[src/rtl/seg7_pkg.sv]
// Shared definitions for the 7-segment scan capture block.
// Holds the common-anode segment patterns (active-low, bit0=a .. bit6=g),
// the capture FSM state codes and a hex-to-segment encoder built from the
// same patterns, so the encode and decode directions share one table.
package seg7_pkg;

  localparam logic [6:0] Seg0 = 7'b1000000;
  localparam logic [6:0] Seg1 = 7'b1111001;
  localparam logic [6:0] Seg2 = 7'b0100100;
  localparam logic [6:0] Seg3 = 7'b0110000;
  localparam logic [6:0] Seg4 = 7'b0011001;
  localparam logic [6:0] Seg5 = 7'b0010010;
  localparam logic [6:0] Seg6 = 7'b0000010;
  localparam logic [6:0] Seg7 = 7'b1111000;
  localparam logic [6:0] Seg8 = 7'b0000000;
  localparam logic [6:0] Seg9 = 7'b0010000;
  localparam logic [6:0] SegA = 7'b0001000;
  localparam logic [6:0] SegB = 7'b0000011;
  localparam logic [6:0] SegC = 7'b1000110;
  localparam logic [6:0] SegD = 7'b0100001;
  localparam logic [6:0] SegE = 7'b0000110;
  localparam logic [6:0] SegF = 7'b0001110;

  // Capture FSM state codes
  localparam logic [1:0] StIdle  = 2'd0;
  localparam logic [1:0] StTrack = 2'd1;
  localparam logic [1:0] StHeld  = 2'd2;

  function automatic logic [6:0] hex_to_seg(input logic [3:0] value);
    logic [6:0] seg;
    case (value)
      4'h0:    seg = Seg0;
      4'h1:    seg = Seg1;
      4'h2:    seg = Seg2;
      4'h3:    seg = Seg3;
      4'h4:    seg = Seg4;
      4'h5:    seg = Seg5;
      4'h6:    seg = Seg6;
      4'h7:    seg = Seg7;
      4'h8:    seg = Seg8;
      4'h9:    seg = Seg9;
      4'hA:    seg = SegA;
      4'hB:    seg = SegB;
      4'hC:    seg = SegC;
      4'hD:    seg = SegD;
      4'hE:    seg = SegE;
      default: seg = SegF;
    endcase
    return seg;
  endfunction

endpackage

[src/rtl/seg7_to_hex.sv]
// Combinational inverse of the common-anode segment table.
// Ports:
//   seg_n  in   7  active-low segment pattern (bit0=a .. bit6=g)
//   value  out  4  recovered hex digit (0 when the pattern is illegal)
//   legal  out  1  pattern matches one of the 16 table entries
module seg7_to_hex
  import seg7_pkg::*;
(
  input  logic [6:0] seg_n,
  output logic [3:0] value,
  output logic       legal
);

  // Table entries are unique, so at most one iteration matches.
  always_comb begin
    value = 4'h0;
    legal = 1'b0;
    for (int i = 0; i < 16; i++) begin
      if (seg_n == hex_to_seg(4'(i))) begin
        value = 4'(i);
        legal = 1'b1;
      end
    end
  end

endmodule

[src/rtl/seg7_scan_capture.sv]
// Recovers the hex digits shown on a multiplexed common-anode 7-segment
// display by snooping its segment and digit-select lines.
// A digit is captured once the same (segment, select) sample has been seen
// for STABLE_CYCLES consecutive synchronized cycles; it is not re-captured
// until the sample changes.
// Ports:
//   clk          in   1         rising-edge clock
//   rst_n        in   1         asynchronous active-low reset
//   seg_n        in   7         segment lines, active-low, bit0=a .. bit6=g
//   dig_sel_n    in   DIGITS    digit anode enables, active-low
//   hex_out      out  4*DIGITS  captured hex value, nibble i = digit i
//   digit_valid  out  DIGITS    digit i holds a legal captured value
//   digit_err    out  DIGITS    last capture on digit i was illegal
//   update       out  1         one-cycle pulse per capture
//   update_idx   out  IdxW      digit captured, valid while update=1
module seg7_scan_capture
  import seg7_pkg::*;
#(
  parameter int unsigned DIGITS        = 4,
  parameter int unsigned STABLE_CYCLES = 4,
  localparam int unsigned IdxW = (DIGITS > 1) ? $clog2(DIGITS) : 1,
  localparam int unsigned CntW = $clog2(STABLE_CYCLES + 1)
) (
  input  logic                  clk,
  input  logic                  rst_n,
  input  logic [6:0]            seg_n,
  input  logic [DIGITS-1:0]     dig_sel_n,
  output logic [4*DIGITS-1:0]   hex_out,
  output logic [DIGITS-1:0]     digit_valid,
  output logic [DIGITS-1:0]     digit_err,
  output logic                  update,
  output logic [IdxW-1:0]       update_idx
);

  localparam logic [CntW-1:0] Thresh = CntW'(STABLE_CYCLES);
  localparam logic [CntW-1:0] CntOne = CntW'(1);

  // Two-flop synchronizers; all-ones means nothing lit.
  logic [6:0]        seg_s1_q, seg_s2_q;
  logic [DIGITS-1:0] sel_s1_q, sel_s2_q;

  // Previous synchronized sample, for stability comparison
  logic [6:0]        prev_seg_q;
  logic [DIGITS-1:0] prev_sel_q;

  logic [1:0]      state_q, state_d;
  logic [CntW-1:0] cnt_q, cnt_d;
  logic            capture;

  logic [4*DIGITS-1:0] hex_q, hex_d;
  logic [DIGITS-1:0]   valid_q, valid_d;
  logic [DIGITS-1:0]   err_q, err_d;
  logic                update_q;
  logic [IdxW-1:0]     update_idx_q, update_idx_d;

  logic            selected;
  logic            same;
  logic [IdxW-1:0] sel_idx;
  logic [3:0]      dec_value;
  logic            dec_legal;

  always_ff @(posedge clk or negedge rst_n) begin
    if (!rst_n) begin
      seg_s1_q   <= '1;
      seg_s2_q   <= '1;
      sel_s1_q   <= '1;
      sel_s2_q   <= '1;
      prev_seg_q <= '1;
      prev_sel_q <= '1;
    end else begin
      seg_s1_q   <= seg_n;
      seg_s2_q   <= seg_s1_q;
      sel_s1_q   <= dig_sel_n;
      sel_s2_q   <= sel_s1_q;
      prev_seg_q <= seg_s2_q;
      prev_sel_q <= sel_s2_q;
    end
  end

  always_comb begin
    selected = $onehot(~sel_s2_q);
    same     = (seg_s2_q == prev_seg_q) && (sel_s2_q == prev_sel_q);
    sel_idx  = '0;
    for (int i = 0; i < int'(DIGITS); i++) begin
      if (!sel_s2_q[i]) sel_idx = IdxW'(i);
    end
  end

  seg7_to_hex u_seg7_to_hex (
    .seg_n (seg_s2_q),
    .value (dec_value),
    .legal (dec_legal)
  );

  // In TRACK the counter is always below Thresh, so the increment never wraps.
  always_comb begin
    state_d = state_q;
    cnt_d   = cnt_q;
    capture = 1'b0;
    case (state_q)
      StIdle: begin
        if (selected) begin
          state_d = StTrack;
          cnt_d   = CntOne;
        end
      end
      StTrack: begin
        if (!selected) begin
          state_d = StIdle;
          cnt_d   = '0;
        end else if (same) begin
          cnt_d = cnt_q + CntOne;
          if (cnt_d == Thresh) begin
            capture = 1'b1;
            state_d = StHeld;
          end
        end else begin
          cnt_d = CntOne;
        end
      end
      StHeld: begin
        if (!selected) begin
          state_d = StIdle;
          cnt_d   = '0;
        end else if (!same) begin
          state_d = StTrack;
          cnt_d   = CntOne;
        end
      end
      default: begin
        state_d = StIdle;
        cnt_d   = '0;
      end
    endcase
  end

  always_ff @(posedge clk or negedge rst_n) begin
    if (!rst_n) begin
      state_q <= StIdle;
      cnt_q   <= '0;
    end else begin
      state_q <= state_d;
      cnt_q   <= cnt_d;
    end
  end

  // Capture only happens on a selected sample, so exactly one select bit is low.
  always_comb begin
    hex_d        = hex_q;
    valid_d      = valid_q;
    err_d        = err_q;
    update_idx_d = capture ? sel_idx : update_idx_q;
    for (int i = 0; i < int'(DIGITS); i++) begin
      if (capture && !sel_s2_q[i]) begin
        if (dec_legal) begin
          hex_d[4*i +: 4] = dec_value;
          valid_d[i]      = 1'b1;
          err_d[i]        = 1'b0;
        end else begin
          valid_d[i] = 1'b0;
          err_d[i]   = 1'b1;
        end
      end
    end
  end

  always_ff @(posedge clk or negedge rst_n) begin
    if (!rst_n) begin
      hex_q        <= '0;
      valid_q      <= '0;
      err_q        <= '0;
      update_q     <= 1'b0;
      update_idx_q <= '0;
    end else begin
      hex_q        <= hex_d;
      valid_q      <= valid_d;
      err_q        <= err_d;
      update_q     <= capture;
      update_idx_q <= update_idx_d;
    end
  end

  assign hex_out     = hex_q;
  assign digit_valid = valid_q;
  assign digit_err   = err_q;
  assign update      = update_q;
  assign update_idx  = update_idx_q;

endmodule

[config.mk]
export PLATFORM = asap7
export DESIGN_NAME = seg7_scan_capture
export DESIGN_NICKNAME = d
export VERILOG_FILES = /design/src/rtl/seg7_pkg.sv /design/src/rtl/seg7_to_hex.sv /design/src/rtl/seg7_scan_capture.sv
export SDC_FILE = /design/constraint.sdc
export NUM_CORES = 1
export LEC_CHECK = 0
export BUFFER_PORTS_ARGS = -buffer_cell BUFx2_ASAP7_75t_R
export CAP_MARGIN = 20
export CORE_MARGIN = 1.5
export CORE_UTILIZATION = 40
export CORNER = TC
export CTS_CLUSTER_DIAMETER = 20
export CTS_CLUSTER_SIZE = 8
export DETAILED_ROUTE_END_ITERATION = 8
export PLACE_DENSITY = 0.56
export SETUP_SLACK_MARGIN = 5.0
export SLEW_MARGIN = 40
export SYNTH_ARGS = -nofsm -noshare
export SYNTH_HDL_FRONTEND = slang
export SYNTH_HIERARCHICAL = 1
export SYNTH_MINIMUM_KEEP_SIZE = 0
export SYNTH_SLANG_ARGS = --single-unit
[constraint.sdc]
# times in ps, capacitances in fF
create_clock -name clk -period 460 [get_ports clk]
set_clock_uncertainty 10 [all_clocks]
set_input_delay 46 -clock clk [delete_from_list [all_inputs] [get_ports clk]]
set_output_delay 46 -clock clk [all_outputs]
set_load 0.5 [all_outputs]
== Yosys cells after proc, flatten, opt, wreduce, memory -nomap -nowiden ==
Cells that the tools add are included.
Word-level totals
  flip-flop bits (word level): 65
  input port bits: 13
  output and inout port bits: 27
  logic and storage cells: 122
Cells by class
  add/subtract/negate cells: 4
  equality and inequality tests: 25
  muxes and demuxes: 53
  bitwise operators: 1
  reductions and logical operators: 17
Operator list (number)
  4-bit two-way mux: 8
  7-bit == test (second input constant): 4
  3-bit two-way mux: 9
  1-bit two-way mux: 24
  7-bit by 5-bit == test with 1-bit output (second input constant): 3
  7-bit by 6-bit == test with 1-bit output (second input constant): 3
  2-bit two-way mux: 10
  7-bit by 2-bit == test with 1-bit output (second input constant): 2
  7-bit by 4-bit == test with 1-bit output (second input constant): 2
  2-bit AND reduction: 5
  3-bit inequality test (second input constant): 3
  3-bit one-hot mux with 3 select lines: 1
  7-bit by 3-bit == test with 1-bit output (second input constant): 1
  7-bit == test: 1
  7-bit zero test: 1
  2-bit one-hot mux with 3 select lines: 1
  1-bit logical AND: 5
  1-bit by 1-bit adder with 2-bit output: 2
  4-bit == test: 1
  1-bit zero test: 4
  4-bit inverter: 1
  4-bit AND reduction: 1
  2-bit by 2-bit adder with 3-bit output: 1
  3-bit by 1-bit adder with 3-bit output (second input constant): 1
  6 further kinds: 6

== Longest topological paths before layout ==
Gate-level depths: netlist of the first run.
  depth after elaboration: 18
  mapped depth: 12
  depth with buffers taken out: 10

== Cells and area by module ==
Netlist of the first run, hierarchy kept.
By module, submodules not included
  seg7_scan_capture: times used 1, cells each 252, area an instance 41.378 um2, seq. area each 24.640 um2
  seg7_to_hex: times used 1, cells each 50, area an instance 4.738 um2, seq. area each 0.000 um2

== Worst setup path after synthesis of the first run ==
No wires, ideal clock.
  path type: reg2reg
  start: register seg_s2_q[3]
  end: register hex_q[10], in the netlist hex_out[10]
  setup time: 18.8 ps
  arrival time: 389.9 ps
  data required time: 431.2 ps
  slack: 41.3 ps
  cell stages (with the launch flop): 12
  buffers on the path: 1
  clock period less this slack: 418.7 ps
  cells stage by stage: DFFASRHQNx1 INVx1 NOR2x2 AND3x1 OA211x2 OR4x2 OR3x1 BUFx2 AND4x1 OA211x2 NAND2x1 OA21x2
On the way
  elaborated cells between the ends (all ways): 51
  those cells by class: eq/ne (16); mux (31); reduce/logical (4)
RTL lines
  from (decl): line seg7_scan_capture.sv:39  | logic [6:0] seg_s1_q, seg_s2_q;
  from (signal assigned): line seg7_scan_capture.sv:72  | seg_s2_q <= seg_s1_q;
  7-bit by 5-bit == test with 1-bit output: line seg7_to_hex.sv:19  | if (seg_n == hex_to_seg(4'(i))) begin
  3-bit two-way mux (4 in series): line seg7_to_hex.sv:19
  4-bit two-way mux (7 in series): line seg7_to_hex.sv:19
  4-bit two-way mux (*): line seg7_to_hex.sv:19
  named net dec_value[2]: line seg7_scan_capture.sv:59  | logic [3:0] dec_value;
  to (signal assigned): line seg7_scan_capture.sv:169  | hex_q <= '0;
  to (signal assigned): line seg7_scan_capture.sv:175  | hex_q <= hex_d;
  to (decl): line seg7_scan_capture.sv:50  | logic [4*DIGITS-1:0] hex_q, hex_d;
The timed path passes the listed nets; every way through them passes the cells marked *.
A chain may end at the register's enable or synchronous reset.

== Final worst setup path of the first run ==
  start: register seg_s2_q[1]
  end: register hex_q[14], in the netlist hex_out[14]
The elaborated chain is that of the path after synthesis.

==> results of run 1 <==
state kept, by name, indices dropped and copies added (netlist names):
signal	flops
sel_s2_q	4
seg_s1_q	7
cnt_q	3
hex_out	16
digit_err	4
prev_sel_q	4
sel_s1_q	4
update	1
seg_s2_q	7
state_q	2
digit_valid	4
update_idx	2
prev_seg_q	7
layout by cell type, fill, tap and decap left out, types with 9 or more instances in the layout:
cell type,instances
OR3x1,11
OA21x2,19
BUFx2,61
AND3x1,15
TIEHIx1,65
BUFx4,9
XOR2x2,9
INVx1,60
AO21x1,23
DFFASRHQNx1,65
routing by layer:
layer | share of wire, % | global-route usage (%) | up-vias
M5 | 2.7 | 2.159 | 0
M2 | 39 | 11.93 | 1704
M6 | 0 | 0 | 0
M7 | 0 | 0 | -
M4 | 7.9 | 1.835 | 27
M3 | 50 | 11.13 | 129
M1 | - | - | 1188
power breakdown:
group | internal, mW | switching (mW) | total, mW
logic | 0.0145 | 0.0203 | 0.0349
registers | 0.117 | 0.00492 | 0.122
clock network | 0.0786 | 0.0605 | 0.139
path summary, 6_finish.rpt:
| check | depth (start not counted) | end | start |
|---|---|---|---|
| min in group asynchronous | 2 | digit_valid[2] | rst_n |
| worst max-delay path | 11 | hex_out[14] | seg_s2_q[1] |
| worst min-delay path | 3 | seg_s1_q[5] | seg_n[5] |
| max in group asynchronous | 3 | update | rst_n |
| worst max register to register | 11 | hex_out[14] | seg_s2_q[1] |
| worst min register to register | 1 | sel_s2_q[0] | sel_s1_q[0] |
kinds of logic (layout without fill, tap and decap cells):
group	Yosys count	count (layout)	synth area share (%)
buffers and inverters	76	145	9.295
other	1	65	0.09485
flip-flops	65	65	53.43
XOR/XNOR	14	14	4.995
AND/OR/NAND/NOR	80	80	17.17
AO/OA/AOI/OAI	66	66	15.02
cell type report:
type	count	area share (%)
tie	65	5.012
clock inverter	2	0.3084
multi-input combinational	160	30.22
clock buffer	14	3.315
inverter	62	4.832
timing repair buffer	67	8.867
sequential	65	43.43
tap	78	4.009
worst max-delay path, delay by kind of cell, from the launching register on:
kind,cells,cell delay [ps]
AOI/OAI and AO/OA,4,117
DFF,1,66
and+or+nand+nor,5,163
buffers and inverters,2,63
through the flow:
stage,area (µm²),utilization (%)
floorplan,48.92,-
CTS,56.73,50.39
finish,56.73,50.39
global route,56.73,50.39
global placement,52.98,47.06
detailed placement,53.00,47.07
==> metrics.md, run 1 <==
| Metric | Value |
|---|---|
| Syn-to-layout area delta | `23.01%` |
| Drt first pass iters | `3` |
| Least-Margin Pin Slew | `169.8 ps` |
| 1st-iter DRT viols | `64` |
| Final Hold Fails | `0` |
| Overall power | `0.2959 mW` |
| Post-synth top area share | `53.43%` |
| Buffer levels on the longest clock path | `2` |
| Tcrit/Tclk final | `92.81%` |
| Antenna Nets Post-Route | `0` |
| Ys async rst share | `100.0%` |
| Total grt overflow | `0` |
| Dpl ws | `37.35 ps` |
| Distinct cells, synth | `36` |
| Residual DRC | `0` |
| Final Critical Period | `426.9 ps` |
| Sequential element share of the synthesized area | `53.43%` |
| Reg clk slew, reported paths | `21 ps` |
| Hold Path Class | `input pin to register` |
| Number of nets in the finished design | `443` |
| Via Count | `3048` |
| CTS resizes | `0` |
| First-pass GRT wire length | `1.373 mm` |
| Kind of critical path | `register to register` |
| PwrDens | `5216 mW/mm²` |
| Register area | `24.64 µm²` |
| Status | `completed` |
| Avg WL per Cell | `1.635 µm` |
| CTS HTree Levels | `3` |
| Clk root buf | `BUFx4` |
| M3 WL | `423 µm` |
| Critical path endpoint category | `register` |
| Post CTS Setup Buffer Count | `0` |
| Pins Over Slew Limit | `0` |
| Largest net degree at the start of global routing | `39` |
| Cts bufs inserted | `9` |
| Gate Count Post-Synth | `302` |
| Final setup viols | `0` |
| CTS tree | `done` |
| Setup crit start kind | `register` |
| Ant diodes | `0` |
| Top cells by instance count after synthesis | `DFFASRHQNx1, INVx1, AO21x1` |
| Max frequency | `2342 MHz` |
| Hold WS | `6.553 ps` |
| Die H | `13.74 µm` |
| Die area | `188.7 µm²` |
| Ports | `40` |
| Critical Path RT | `506 ps` |
| Multi-input logic area | `17.15 µm²` |
| Post-synth top area cell | `DFFASRHQNx1` |
| Post-Layout Cell Count | `513` |
| CORE AREA | `112.6 µm²` |
| CP Cell Sequence | `INVx1 -> NOR2x1 -> AND3x1 -> AO32x1 -> OR4x2 -> OR3x1 -> BUFx3 -> AND4x2 -> OA211x2 -> AO21x1 -> OA21x2` |
| Vias in the first global route | `2927` |
| CTS Sinks | `65` |
| Routed WL | `839 µm` |
| Post-synthesis cell area | `46.12 µm²` |
| Top post-synthesis cells by area | `DFFASRHQNx1, INVx1, AO21x1` |
| Proportion of layout cells with a drive suffix above 1 | `33.10%` |
| Placed cells | `474` |
| Chip width | `13.74 µm` |
| GPL Wtd Cong | `0.5331` |
| FILL cells | `612` |
| P_leak | `40.77 nW` |
| Reg2reg setup slack | `33 ps` |
| Ys Warns | `33` |
| Avg Inst Size Synth | `0.1527 µm²` |
| Worst skew pair latency | `62 ps` |
| FP Rows | `39` |
| Top-count cell post-synth | `DFFASRHQNx1` |
| WL M2 | `326 µm` |
| Ys flop type | `DFFASRHQNx1` |
| Total length of routed M4 wires | `66 µm` |
| Final setup margin | `33.06 ps` |
| VDD IR max | `2043 µV` |
| Arrival @ worst endpoint | `473 ps` |
| GRT Util Overall | `5.527%` |
| Via-to-Cell Ratio | `5.942` |
| I/O Buffers | `39` |
| RSZ-0062 raised after global routing | `no` |
| Initial Utilization | `40.96%` |
| Max Cap Viol | `0` |
| Flops & latches, synth | `65` |
| Slew margin rel. | `46.93%` |
| Max incr delay on CP | `66 ps` |
| Hold bufs inserted after CTS | `23` |
| CP max FO | `8` |
| Post-DP HPWL | `623.2 µm` |
| Final setup TNS | `0 ps` |
| Slowest stage cell, crit path | `DFFASRHQNx1` |
(Power assumes the default switching activity.)
==> run 2: changes to the inputs <==
Clock period 460 ps to 410 ps, I/O delays scaled along.
==> metrics.md, run 2 (synthesized netlist as in run 1, its figures left out) <==
| Metric | Value |
|---|---|
| Critical Path RT | `444 ps (-62 ps)` |
| Final setup TNS | `0 ps (unchanged)` |
| Buffer levels on the longest clock path | `2 (unchanged)` |
| Sw Ratio | `31.26% (+2.3 points)` |
| Cts bufs inserted | `9 (unchanged)` |
| Die area | `188.7 µm² (unchanged)` |
| 1st-iter DRT viols | `61 (-4.7%)` |
| Commonest non-fill, non-tap cell in the layout | `BUFx2` |
| Initial Utilization | `40.96% (unchanged)` |
| First-pass GRT wire length | `1.374 mm (about the same)` |
| Via-to-Cell Ratio | `5.908 (-0.56%)` |
| Largest register FFs | `16 (unchanged)` |
| Clk pwr share | `42.0% (-5.0 points)` |
| Hold Path Class | `input pin to asynchronous set/reset pin` |
| Via Count | `3220 (+5.6%)` |
| CTS Sinks | `65 (unchanged)` |
| Final Util | `52.65% (+2.3 points)` |
| NetSw | `0.09852 mW (+15%)` |
| Placed cells | `478 (+0.84%)` |
| CP max FO | `7 (-1)` |
| Kind of critical path | `register to register` |
| Chip width | `13.74 µm (unchanged)` |
| CP Cell Sequence | `INVx2 -> INVx2 -> AND4x1 -> OA211x2 -> OR4x2 -> OR3x1 -> AND4x1 -> OA211x2 -> NAND2x2 -> OA21x2` |
| P_leak | `43.68 nW (+7.1%)` |
| Clk root buf | `BUFx4` |
| GRT Util Overall | `5.502% (-0.026 points)` |
| I/O Buffers | `39 (unchanged)` |
| Avg WL per Cell | `1.574 µm (-3.7%)` |
| Drt first pass iters | `2 (-1)` |
| Tcrit/Tclk final | `96.68% (+3.9 points)` |
| Proportion of layout cells with a drive suffix above 1 | `39.83% (+6.7 points)` |
| Ports | `40 (unchanged)` |
| Syn-to-layout area delta | `28.55%` |
| VDD IR max | `2100 µV (+2.8%)` |
| Fin area | `59.28 µm² (+4.5%)` |
| Post-DP HPWL | `606.7 µm (-2.6%)` |
| Slew margin rel. | `65.16% (+18 points)` |
| Routed WL | `858 µm (+2.3%)` |
| Critical path endpoint category | `register` |
| Ant diodes | `0 (unchanged)` |
| RSZ-0062 raised after global routing | `no` |
| Final setup viols | `0 (unchanged)` |
| Max Cap Viol | `0 (unchanged)` |
| Total grt overflow | `0 (unchanged)` |
| Largest net degree at the start of global routing | `66 (+69%)` |
| PwrDens | `5316 mW/mm² (+1.9%)` |
| FP Rows | `39 (unchanged)` |
| Arrival @ worst endpoint | `431 ps (-42 ps)` |
| CTS tree | `done` |
| Setup crit start kind | `register` |
| CTS HTree Levels | `3 (unchanged)` |
| Final Hold Fails | `1 (+1)` |
| Hold WS | `-0.1569 ps (-6.710 ps)` |
| Dpl cell area | `53.52 µm² (+0.99%)` |
| Post-Layout Cell Count | `545 (+6.2%)` |
| Number of nets in the finished design | `475 (+7.2%)` |
| Status | `finished, violations left` |
| Max incr delay on CP | `67 ps (about the same)` |
| Final Critical Period | `396.4 ps (-30.53 ps)` |
| CORE AREA | `112.6 µm² (unchanged)` |
| Residual DRC | `0 (unchanged)` |
| Most frequent cells in the layout | `BUFx2, DFFASRHQNx1, TIEHIx1` |
| Overall power | `0.3151 mW (+6.5%)` |
| Pins Over Slew Limit | `0 (unchanged)` |
| Proportion of power drawn by combinational gates | `14.8% (+3.0 points)` |
| Seq pwr share | `43.2% (+2.0 points)` |
| Vias in the first global route | `2889 (-1.3%)` |
| Die H | `13.74 µm (unchanged)` |
| Worst reg2reg path startpoint | `seg_s2_q[1]` |
| Internal power | `0.2166 mW (+3.0%)` |
| Crit path from | `seg_s2_q[1]` |
| Least-Margin Pin Slew | `111.5 ps (-58.34 ps)` |
| Antenna Nets Post-Route | `0 (unchanged)` |
| Failing checks | `negative hold slack` |
| GPL Wtd Cong | `0.5116 (-4.0%)` |
| Max frequency | `2523 MHz (+7.7%)` |
| Slowest stage cell, crit path | `DFFASRHQNx1` |
| FILL cells | `569 (-7.0%)` |
| Worst skew pair latency | `62 ps (about the same)` |
| Reg clk slew, reported paths | `21 ps (about the same)` |
## run 2: cell types whose count changed in the layout (fill, tap and decap cells not counted), sizes merged
| cell | before | now |
|---|---|---|
| BUF | 81 | 111 |
| INV | 64 | 66 |
## run 2: power by group through the flow
stage	combinational [mW]	sequential [mW]	clock [mW]
floorplan	0.0306	0.138	0
global placement	0.0368	0.140	0
detailed placement	0.0370	0.140	0
CTS	0.0413	0.136	0.135
global route	0.0494	0.136	0.142
finish	0.0466	0.136	0.132
## run 2: timing repair
action,4_1_cts,5_1_grt
setup endpoints to repair,0,5
endpoints found under the hold margin,43,6
hold buffers,28,6
setup buffers,0,17
resized for setup,0,5
## run 2: metal layers
layer,global-route usage [%],routed length (µm),vias up
M7,0,0,-
M6,0,0,0
M5,2.075,21,0
M4,1.773,65,25
M3,10.69,431,139
M2,12.48,340,1807
M1,-,-,1249
## run 2: area by class of cell
| cell class | count | area, µm² | share of cell area, % |
|---|---|---|---|
| sequential | 65 | 24.64 | 41.56 |
| multi-input combinational | 160 | 17.26 | 29.12 |
| timing repair buffer | 99 | 7.713 | 13.01 |
| inverter | 62 | 2.872 | 4.845 |
| tie | 65 | 2.843 | 4.796 |
| tap | 78 | 2.274 | 3.837 |
| clock buffer | 12 | 1.371 | 2.312 |
| clock inverter | 4 | 0.3062 | 0.5165 |
## run 2: final timing paths
| path | slack, ps | end | cells after the start |
|---|---|---|---|
| worst min-delay path | -0.2 | hex_out[6] | 3 |
| max in group asynchronous | 316 | prev_seg_q[5] | 3 |
| worst max-delay path | 14 | hex_out[10] | 10 |
| min in group clk | 18 | sel_s1_q[2] | 4 |
| worst max register to register | 14 | hex_out[10] | 10 |
| worst min register to register | 33 | seg_s2_q[5] | 1 |
## run 2: critical path: cells and delay by family (launching register included)
kind	cells	cell delay, ps
AND/OR/NAND/NOR	5	155
AO/OA/AOI/OAI	3	102
flip-flops	1	67
buffers and inverters	2	42
## run 2: through the flow
| step | setup slack, ps | hold slack, ps |
|---|---|---|
| 2_1_floorplan | 5.949 | 4.332 |
| 3_3_place_gp | 18.74 | 36.40 |
| 3_5_place_dp | 10.77 | 36.49 |
| 4_1_cts | 5.551 | 0.5663 |
| 5_1_grt | 2.656 | 2.921 |
| 6_report | 13.60 | -0.1569 |
